**config.mk**
```make
export PLATFORM = ihp-sg13g2
export DESIGN_NAME = mcycle_ctrl
export DESIGN_NICKNAME = d
export VERILOG_FILES = /design/src/rtl/mcycle_ctrl.sv
export SDC_FILE = /design/constraint.sdc
export NUM_CORES = 1
export LEC_CHECK = 0
export BUFFER_PORTS_ARGS = -buffer_cell sg13g2_buf_2
export CAP_MARGIN = 20
export CORE_AREA = 20 20 83 86
export DETAILED_ROUTE_END_ITERATION = 6
export DIE_AREA = 0 0 103 106
export GPL_TIMING_DRIVEN = 0
export PLACE_DENSITY = 0.63
export RECOVER_POWER = 50
export REMOVE_ABC_BUFFERS = 1
export SLEW_MARGIN = 10
export SYNTH_ARGS = -nofsm -noshare
export SYNTH_HDL_FRONTEND = slang
export SYNTH_SLANG_ARGS = --single-unit
```
**constraint.sdc**
```tcl
create_clock -name clk -period 1 [get_ports clk]
set_clock_uncertainty 0.1 [all_clocks]
set_input_delay 0 -clock clk [delete_from_list [all_inputs] [get_ports clk]]
set_output_delay 0 -clock clk [all_outputs]
set_load 0.005 [all_outputs]
```
**src/rtl/mcycle_ctrl.sv**
```systemverilog
// mcycle_ctrl: main control FSM for the multicycle MIPS datapath
module mcycle_ctrl (
   input  logic       clk,
   input  logic       rst_n,
   input  logic [5:0] op,
   input  logic       zero,
   input  logic       mem_ready,
   output logic       mem_req,
   output logic       mem_we,
   output logic       iord,
   output logic       ir_write,
   output logic       reg_dst,
   output logic       mem_to_reg,
   output logic       reg_write,
   output logic       alu_src_a,
   output logic [1:0] alu_src_b,
   output logic [1:0] alu_op,
   output logic [1:0] pc_src,
   output logic       pc_en,
   output logic       instr_done,
   output logic       trap,
   output logic [3:0] state
);
   typedef enum logic [3:0] {
      S_FETCH   = 4'd0,
      S_DECODE  = 4'd1,
      S_MEMADR  = 4'd2,
      S_MEMRD   = 4'd3,
      S_MEMWB   = 4'd4,
      S_MEMWR   = 4'd5,
      S_EXECUTE = 4'd6,
      S_ALUWB   = 4'd7,
      S_BRANCH  = 4'd8,
      S_ADDIEX  = 4'd9,
      S_ADDIWB  = 4'd10,
      S_JUMP    = 4'd11,
      S_ILLEGAL = 4'd12
   } state_t;
   localparam logic [5:0] OP_RTYPE = 6'b000000;
   localparam logic [5:0] OP_J     = 6'b000010;
   localparam logic [5:0] OP_BEQ   = 6'b000100;
   localparam logic [5:0] OP_BNE   = 6'b000101;
   localparam logic [5:0] OP_ADDI  = 6'b001000;
   localparam logic [5:0] OP_LW    = 6'b100011;
   localparam logic [5:0] OP_SW    = 6'b101011;
   state_t r_state;
   state_t w_next;
   always_ff @(posedge clk) begin
      if (!rst_n) r_state <= S_FETCH;
      else        r_state <= w_next;
   end
   assign state = r_state;
   // outputs stay 0 throughout reset; unreachable encodings fall to the default
   always_comb begin
      w_next     = S_FETCH;
      mem_req    = 1'b0;
      mem_we     = 1'b0;
      iord       = 1'b0;
      ir_write   = 1'b0;
      reg_dst    = 1'b0;
      mem_to_reg = 1'b0;
      reg_write  = 1'b0;
      alu_src_a  = 1'b0;
      alu_src_b  = 2'b00;
      alu_op     = 2'b00;
      pc_src     = 2'b00;
      pc_en      = 1'b0;
      instr_done = 1'b0;
      trap       = 1'b0;
      if (rst_n) begin
         case (r_state)
            S_FETCH: begin
               mem_req   = 1'b1;
               alu_src_b = 2'b01;
               ir_write  = mem_ready;
               pc_en     = mem_ready;
               w_next    = mem_ready ? S_DECODE : S_FETCH;
            end
            S_DECODE: begin
               alu_src_b = 2'b11;
               case (op)
                  OP_LW, OP_SW:   w_next = S_MEMADR;
                  OP_RTYPE:       w_next = S_EXECUTE;
                  OP_BEQ, OP_BNE: w_next = S_BRANCH;
                  OP_ADDI:        w_next = S_ADDIEX;
                  OP_J:           w_next = S_JUMP;
                  default:        w_next = S_ILLEGAL;
               endcase
            end
            S_MEMADR: begin
               alu_src_a = 1'b1;
               alu_src_b = 2'b10;
               w_next    = (op == OP_LW) ? S_MEMRD : S_MEMWR;
            end
            S_MEMRD: begin
               mem_req = 1'b1;
               iord    = 1'b1;
               w_next  = mem_ready ? S_MEMWB : S_MEMRD;
            end
            S_MEMWB: begin
               reg_write  = 1'b1;
               mem_to_reg = 1'b1;
               instr_done = 1'b1;
            end
            S_MEMWR: begin
               mem_req    = 1'b1;
               mem_we     = 1'b1;
               iord       = 1'b1;
               instr_done = mem_ready;
               w_next     = mem_ready ? S_FETCH : S_MEMWR;
            end
            S_EXECUTE: begin
               alu_src_a = 1'b1;
               alu_op    = 2'b10;
               w_next    = S_ALUWB;
            end
            S_ALUWB: begin
               reg_write  = 1'b1;
               reg_dst    = 1'b1;
               instr_done = 1'b1;
            end
            S_BRANCH: begin
               alu_src_a  = 1'b1;
               alu_op     = 2'b01;
               pc_src     = 2'b01;
               pc_en      = (op == OP_BNE) ? !zero : zero;
               instr_done = 1'b1;
            end
            S_ADDIEX: begin
               alu_src_a = 1'b1;
               alu_src_b = 2'b10;
               w_next    = S_ADDIWB;
            end
            S_ADDIWB: begin
               reg_write  = 1'b1;
               instr_done = 1'b1;
            end
            S_JUMP: begin
               pc_src     = 2'b10;
               pc_en      = 1'b1;
               instr_done = 1'b1;
            end
            S_ILLEGAL: trap = 1'b1;
            default: ;
         endcase
      end
   end
endmodule

```
==> results.json, run 1 <==
{
  "run_status": "finished, final reports clean",
  "drt_iter0_drc": 54,
  "htreeDepth": 1,
  "relSlewSlack_pct": 92.3,
  "final_layout_size_suffix_gt1_share_pct": 40.3,
  "finalNonFillerCells": 159,
  "final_util_pct": 46.7,
  "ys_ff_latch": 4,
  "layout_common_cells": "39 x buf_2, 12 x buf_1, 11 x nor2_1, 10 x a21oi_1, 9 x o21ai_1",
  "cts.sinks": 4,
  "peakVddDrop_uv": 2580,
  "avgSynthCellArea_sq_um": 11.1,
  "pin_count": 31,
  "via_per_inst": 5.88,
  "ys_top_cells_by_area": "dfrbpq_1 17%, a21oi_1 10%, nor2_1 7.4%",
  "area_delta_synth_final_pct": 50.5,
  "power_mw": 0.561,
  "cts_buffers": 3,
  "drt_pass1_iterations": 4,
  "antenna_found_initial": 0,
  "dpl.cell_count": 142,
  "syn-cell-area_sq_um": 1170,
  "yosys_warnings": 1,
  "io_buffers": 30,
  "rows": 16,
  "critPathKind": "flip-flop to output pin",
  "layout_commonest_cell": "buf_2",
  "critPathLaunchType": "flip-flop",
  "fin_crit_sh_pct": 99.3,
  "synth_top_area_cell": "dfrbpq_1",
  "grt_usage_pct": 4.28,
  "cp-end-kind": "output pin",
  "die_y_um": 106,
  "crit_path_max_fanout": 8,
  "cts_tree": "done",
  "drcViolationCount": 0,
  "rsz0062_at_grt": "true",
  "grt_remaining_overflow": 0,
  "worstHoldPathType": "input port to flip-flop",
  "dpl.hpwl_um": 2680,
  "powerDensity_nw_per_um2": 318,
  "setup_violations": 0,
  "fp.dieW_um": 103,
  "grt_pass1_vias": 858,
  "syn_inst": 106,
  "clkLatencyLatePin_ns": 0.14,
  "wirelength_um": 3800,
  "path_clk_slew_ns": 0.03,
  "wire_per_inst_um": 23.9,
  "dieArea_sq_um": 10900,
  "synth_cell_type_count": 29,
  "cts-root-buf": "buf_2",
  "grt_pass1_wl_um": 5360,
  "antenna_left": 0,
  "largest_reg_flops": 4,
  "cts_buffer_depth": 2,
  "worst_pin_slew_ns": 0.193,
  "gp_congestion": 0.511,
  "maxSlewViolCount": 0,
  "hold_viol": 0,
  "n_antenna_cell": 0,
  "num_vias": 935,
  "p_leak_nw": 134,
  "start_util_pct": 31.1,
  "drv_cap": 0,
  "finalCriticalPeriod_ns": 0.993,
  "yosys.area.top_type_share_pct": 16.7,
  "grt_max_degree": 9,
  "required_ns": 0.90,
  "drv_fanout": 0,
  "fillers": 247,
  "arrival_ns": 0.89,
  "reg2reg_slack_ns": 0.03,
  "fmax_ghz": 1.01,
  "tns_ns": 0,
  "nets": 171,
  "tap-cell-count": 0,
  "core_sq_um": 3770,
  "synth_seq_area_share_pct": 16.7
}
-- power by group --
| group | switching, mW | internal [mW] | total, mW |
|---|---|---|---|
| combinational | 0.114 | 0.111 | 0.225 |
| sequential | 0.00513 | 0.230 | 0.235 |
| clock | 0.0424 | 0.0585 | 0.101 |
-- worst paths after layout --
kind / to / startpoint / cells past startpoint
min reg2reg: state[0] / state[3] / 2
max: mem_we / state[3] / 5
max reg2reg: state[2] / state[1] / 6
min: state[3] / rst_n / 3
-- worst max-delay path, stage by stage (launching register included) --
cell,delay [ns]
dfrbpq_2,0.20
buf_8,0.09
nor2_1,0.16
nand2_2,0.13
nor2_1,0.09
buf_2,0.10
-- synthesized netlist by cell type (all sizes together) --
master  instances
a21o            1
nor2           12
or2             4
mux2            2
and2            2
nor2b           9
nand3           3
tiehi           1
dfrbpq          4
inv             5
and4            2
nand2b          8
or4             1
nor3            7
or3             2
nor4            2
nand2           5
a22oi           4
o21ai           9
nand3b          1
buf             7
and3            1
xnor2           1
a21oi          13
-- kinds of logic (layout without fill, tap and decap cells) --
kind of cell    count (synthesis)  in the layout  synth area share (%)
compound gates                 27             27                  21.8
mux                             2              2                  3.10
flops                           4              4                  16.7
simple gates                   59             59                  47.4
buf+inv                        12             62                  9.13
other cells                     1              4                 0.619
xor+xnor                        1              1                  1.24
-- per-stage QoR --
| stage | instance area, sq um | hold WS, ns | setup slack [ns] |
|---|---|---|---|
| floorplan | 1110 | -0.0417 | 0.0538 |
| global placement | 1390 | 0.124 | -0.0775 |
| detailed placement | 1460 | 0.125 | -0.105 |
| CTS | 1630 | 0.0187 | 0.000830 |
| global route | 1760 | 0.0284 | -0.0462 |
| finish | 1760 | 0.0175 | 0.00661 |
-- per-layer routing --
metal	wire, um	up-vias	GRT usage, %
Metal4	164	0	0
Metal3	1540	34	6.78
Metal2	2100	430	10.9
Metal5	0	-	0
Metal1	-	471	-
-- cell type report --
type	count	area, sq um	area share (%)
clock buffer	3	27.2	1.54
inverter	5	29.0	1.65
multi-input combinational	89	927	52.6
sequential	4	203	11.5
tie	4	29.0	1.65
timing repair buffer	54	548	31.1
-- timing repair --
item / in CTS / in global routing
resized for setup: 22 / 16
hold buffers: 1 / 0
endpoints found under the setup margin: 20 / 17
setup buffers: 5 / 9
endpoints found under the hold margin: 1 / 0
pin swaps: 3 / 11
No activity file was read; power rests on OpenSTA's default activity.
==> inputs of run 2 (changes only) <==
- CORE_AREA: 20 20 83 86 -> 18 18 81 84
- DIE_AREA: 0 0 103 106 -> 0 0 99 102
- SLEW_MARGIN: 10 -> not set
==> run 2 against run 1 <==
Critical endpoint is now alu_src_a. Critical path depth unchanged. Global-route usage rose by 0.24 points. Routed wire length fell by 5.6%. First-iteration DRC count grew 28%. The flow now finishes with violations (negative setup slack). Power is 3.1% higher. Utilization is 2.0 points lower. Non-clock buffer count increased by 1. Worst setup slack worse by 0.0095 ns. Largest cell class unchanged.
==> results.json, run 2 (synthesized netlist as in run 1, its figures left out) <==
{
  "relSlewSlack_pct": 93.0,
  "wl_metal3_um": 1410,
  "via_per_inst": 5.64,
  "violations": "negative setup slack",
  "powerDensity_nw_per_um2": 322,
  "worst_pin_slew_ns": 0.175,
  "gp_congestion": 0.514,
  "run_status": "finished, violations left",
  "wl_metal4_um": 116,
  "drv_fanout": 0,
  "io_buffers": 30,
  "p_leak_nw": 149,
  "grt_remaining_overflow": 0,
  "path_clk_slew_ns": 0.04,
  "cts_buffers": 3,
  "clkLatencyLatePin_ns": 0.15,
  "critPathLaunchType": "flip-flop",
  "required_ns": 0.90,
  "nets": 172,
  "dpl.hpwl_um": 2590,
  "tap-cell-count": 0,
  "grt_usage_pct": 4.52,
  "power_mw": 0.579,
  "layout_common_cells": "37 x buf_2, 14 x buf_1, 10 x nor2_1, 9 x a21oi_1, 9 x o21ai_1",
  "wl_metal2_um": 2060,
  "layout_commonest_cell": "buf_2",
  "n_antenna_cell": 0,
  "drt_pass1_iterations": 4,
  "dieArea_sq_um": 10100,
  "rsz0062_at_grt": "true",
  "fmax_ghz": 0.997,
  "fp.dieW_um": 99,
  "final_layout_size_suffix_gt1_share_pct": 41.9,
  "maxSlewViolCount": 0,
  "final_util_pct": 44.8,
  "core_sq_um": 4010,
  "worstHoldPathType": "input port to flip-flop",
  "timing.final.ws_setup_ns": -0.00288,
  "peakVddDrop_uv": 2640,
  "grt_pass1_vias": 860,
  "grt_pass1_wl_um": 5200,
  "drcViolationCount": 0,
  "finalCriticalPeriod_ns": 1.00,
  "wirelength_um": 3590,
  "start_util_pct": 29.2,
  "die_y_um": 102,
  "hold_viol": 0,
  "area_delta_synth_final_pct": 53.1,
  "cts_buffer_depth": 2,
  "wire_per_inst_um": 22.4,
  "fin_crit_sh_pct": 100,
  "place_ws_ns": -0.0880,
  "crit_path_max_fanout": 7,
  "largest_reg_flops": 4,
  "cts-root-buf": "buf_2",
  "drv_cap": 0,
  "cts.sinks": 4,
  "setup_violations": 1,
  "antenna_left": 0,
  "rows": 17,
  "critPathKind": "flip-flop to output pin",
  "cp-end-kind": "output pin",
  "antenna_found_initial": 0,
  "drt_iter0_drc": 69,
  "num_vias": 903,
  "pin_count": 31,
  "htreeDepth": 1,
  "tns_ns": -0.00288,
  "cts_tree": "done",
  "arrival_ns": 0.90,
  "grt_max_degree": 9
}
## run 2: cell type report
| cell class | instances | area (sq um) |
|---|---|---|
| tie | 4 | 29.0 |
| inverter | 5 | 29.0 |
| multi-input combinational | 89 | 938 |
| clock buffer | 3 | 27.2 |
| timing repair buffer | 55 | 568 |
| fill | 268 | 2220 |
| sequential | 4 | 203 |
## run 2: final timing paths
kind	from	to	slack [ns]	depth (start not counted)
worst max-delay path	state[0]	alu_src_a	-0.003	5
worst min-delay path	rst_n	state[0]	0.001	3
worst max register to register	state[0]	state[1]	0.03	6
worst min register to register	state[3]	state[0]	0.37	3
## run 2: timing repair
item,CTS,global route
hold buffers,1,0
setup endpoints to repair,19,19
gates resized for setup,24,18
setup buffers,6,8
pin swaps,3,11
hold endpoints to repair,1,0
## run 2: per-stage QoR
| step | instances | hold WS [ns] | cell area [sq um] |
|---|---|---|---|
| 2_1_floorplan | 102 | -0.0417 | 1110 |
| 3_3_place_gp | 132 | 0.120 | 1390 |
| 3_5_place_dp | 142 | 0.127 | 1460 |
| 4_1_cts | 152 | 0.00444 | 1650 |
| 5_1_grt | 160 | 0.0130 | 1790 |
| 6_report | 160 | 0.00104 | 1790 |
## run 2: critical path, cell delays in order (launching register included)
cell and delay [ns]:
dfrbpq_2 0.20, buf_8 0.08, nand2b_2 0.16, or2_1 0.15
a21oi_1 0.07, buf_2 0.09
## run 2: layer usage
metal | global-route usage, % | part of all wire [%] | vias up
Metal2 | 11.6 | 57 | 404
Metal3 | 6.95 | 39 | 26
Metal1 | - | - | 473
Metal4 | 0 | 3.2 | 0
Metal5 | 0 | 0 | -
## run 2: where the power goes
part | internal [mW] | switching [mW]
Combinational | 0.119 | 0.115
Clock | 0.0588 | 0.0509
Sequential | 0.230 | 0.00492
Total | 0.407 | 0.171
==> inputs of run 3 (changes only) <==
- ABC_AREA: not set -> 1
- PLACE_DENSITY: 0.63 -> 0.6
==> run 3 against run 2 <==
The run still ends with negative setup slack unresolved. Critical endpoint is now state[0]. Combinational power shrank 11%. Die area is the same. Routed wire length shrank 20%.
==> results.json, run 3 <==
{
  "wirelength_um": 2880,
  "crit_path_max_fanout": 4,
  "reg2reg_slack_ns": -0.03,
  "ys_ff_latch": 4,
  "synth_cell_type_count": 21,
  "pin_count": 31,
  "violations": "negative setup slack",
  "critPathLaunchType": "flip-flop",
  "drt_iter0_drc": 53,
  "htreeDepth": 1,
  "clkLatencyLatePin_ns": 0.13,
  "avgSynthCellArea_sq_um": 9.64,
  "grt_remaining_overflow": 0,
  "grt_pass1_vias": 778,
  "nets": 170,
  "finalNonFillerCells": 158,
  "drv_fanout": 0,
  "netlist_top_cells_count": "23 x nor2_1, 21 x nand2_1, 13 x inv_1",
  "dieArea_sq_um": 10100,
  "layout_commonest_cell": "buf_2",
  "powerDensity_nw_per_um2": 349,
  "fin_crit_sh_pct": 103,
  "gp_congestion": 0.490,
  "maxSlewViolCount": 0,
  "dpl.hpwl_um": 2380,
  "grt_max_degree": 7,
  "run_status": "finished, violations left",
  "fp.dieW_um": 99,
  "cts_buffer_depth": 2,
  "synth_seq_area_share_pct": 18.7,
  "rsz0062_at_grt": "true",
  "cts-hold-fix-buffers": 0,
  "antenna_left": 0,
  "peakVddDrop_uv": 3130,
  "n_antenna_cell": 0,
  "dpl.cell_count": 141,
  "io_buffers": 30,
  "start_util_pct": 26.2,
  "layout_common_cells": "33 x buf_2, 19 x nand2_1, 14 x nor2_1, 12 x nor2_2, 12 x inv_1",
  "r2r_end": "state[0]",
  "grt_usage_pct": 4.11,
  "finalCriticalPeriod_ns": 1.03,
  "drv_cap": 0,
  "syn-cell-area_sq_um": 1050,
  "core_sq_um": 4010,
  "critPathLaunch": "state[0]",
  "grt_pass1_wl_um": 4650,
  "timing.hold.ws_ns": 0.0355,
  "reg2regPathDepth": 6,
  "power_mw": 0.546,
  "path_clk_slew_ns": 0.03,
  "largest_reg_flops": 4,
  "hold_viol": 0,
  "setup_violations": 4,
  "yosys_warnings": 1,
  "final_layout_size_suffix_gt1_share_pct": 41.1,
  "num_vias": 755,
  "worstHoldPathType": "input port to flip-flop",
  "fmax_ghz": 0.973,
  "drt_pass1_iterations": 4,
  "area_delta_synth_final_pct": 48.7,
  "cts-root-buf": "buf_2",
  "ys_top_cells_by_area": "dfrbpq_1 19%, nor2_1 16%, nand2_1 15%",
  "timing.final.ws_setup_ns": -0.0273,
  "r2r-start": "state[0]",
  "min_delay_path_depth": 3,
  "cts_buffers": 3,
  "min_from": "rst_n",
  "cp-end-kind": "flip-flop",
  "rows": 17,
  "synth.most_common_cell": "nor2_1",
  "via_per_inst": 4.78,
  "wire_per_inst_um": 18.2,
  "syn_inst": 109,
  "drcViolationCount": 0,
  "setup.worst_path.end": "state[0]",
  "die_y_um": 102,
  "arrival_ns": 0.93,
  "relSlewSlack_pct": 91.7,
  "p_leak_nw": 157,
  "stdcell_area_sq_um": 1560,
  "antenna_found_initial": 0,
  "worst_pin_slew_ns": 0.209,
  "cts_tree": "done",
  "yosys.area.top_type_share_pct": 18.7,
  "cts.sinks": 4,
  "critPathKind": "flip-flop to flip-flop",
  "place_ws_ns": -0.0671,
  "synth_top_area_cell": "dfrbpq_1",
  "dpl_cell_area_sq_um": 1340,
  "final_util_pct": 39.0,
  "tap-cell-count": 0,
  "tns_ns": -0.0509,
  "required_ns": 0.90,
  "synth-main-ff-cell": "dfrbpq_1",
  "fillers": 294
}
==> run 3: worst min-delay path by stage <==
stage | to
finish | state[3]
global placement | pc_en
floorplan | alu_src_b[1]
detailed placement | alu_src_b[1]
CTS | state[3]
global route | state[3]
==> run 3: metal layers <==
metal   track usage (%)  routed length [um]
Metal2             11.4                1750
Metal3             5.65                1080
Metal4                0                  47
Metal5                0                   0
==> run 3: cell families after synthesis <==
| group | synth area share (%) |
|---|---|
| flip-flops | 18.7 |
| other | 0.691 |
| buffers and inverters | 13.3 |
| AO/OA/AOI/OAI | 10.7 |
| AND/OR/NAND/NOR | 55.3 |
| XOR/XNOR | 1.38 |
==> run 3: worst max-delay path: stages, from the launching register on <==
cell	delay (ns)
dfrbpq_2	0.21
inv_4	0.03
nor2_2	0.09
nand3_1	0.12
o21ai_1	0.08
o21ai_1	0.15
a21oi_1	0.11
==> run 3: repair_timing <==
item                                    4_1_cts  5_1_grt
setup buffers                                10        4
endpoints found under the setup margin       12       10
pin swaps                                     5        8
resized for setup                            10        7
==> run 3: final cells by class <==
type | count | area [sq um] | area share, %
clock buffer | 3 | 27.2 | 1.74
inverter | 20 | 134 | 8.59
multi-input combinational | 83 | 748 | 47.9
sequential | 4 | 201 | 12.9
tie | 4 | 29.0 | 1.86
timing repair buffer | 44 | 423 | 27.1
==> run 3: power breakdown <==
part,internal [mW],switching [mW]
combinational,0.100,0.107
clock,0.0584,0.0376
sequential,0.233,0.00912
total,0.392,0.154
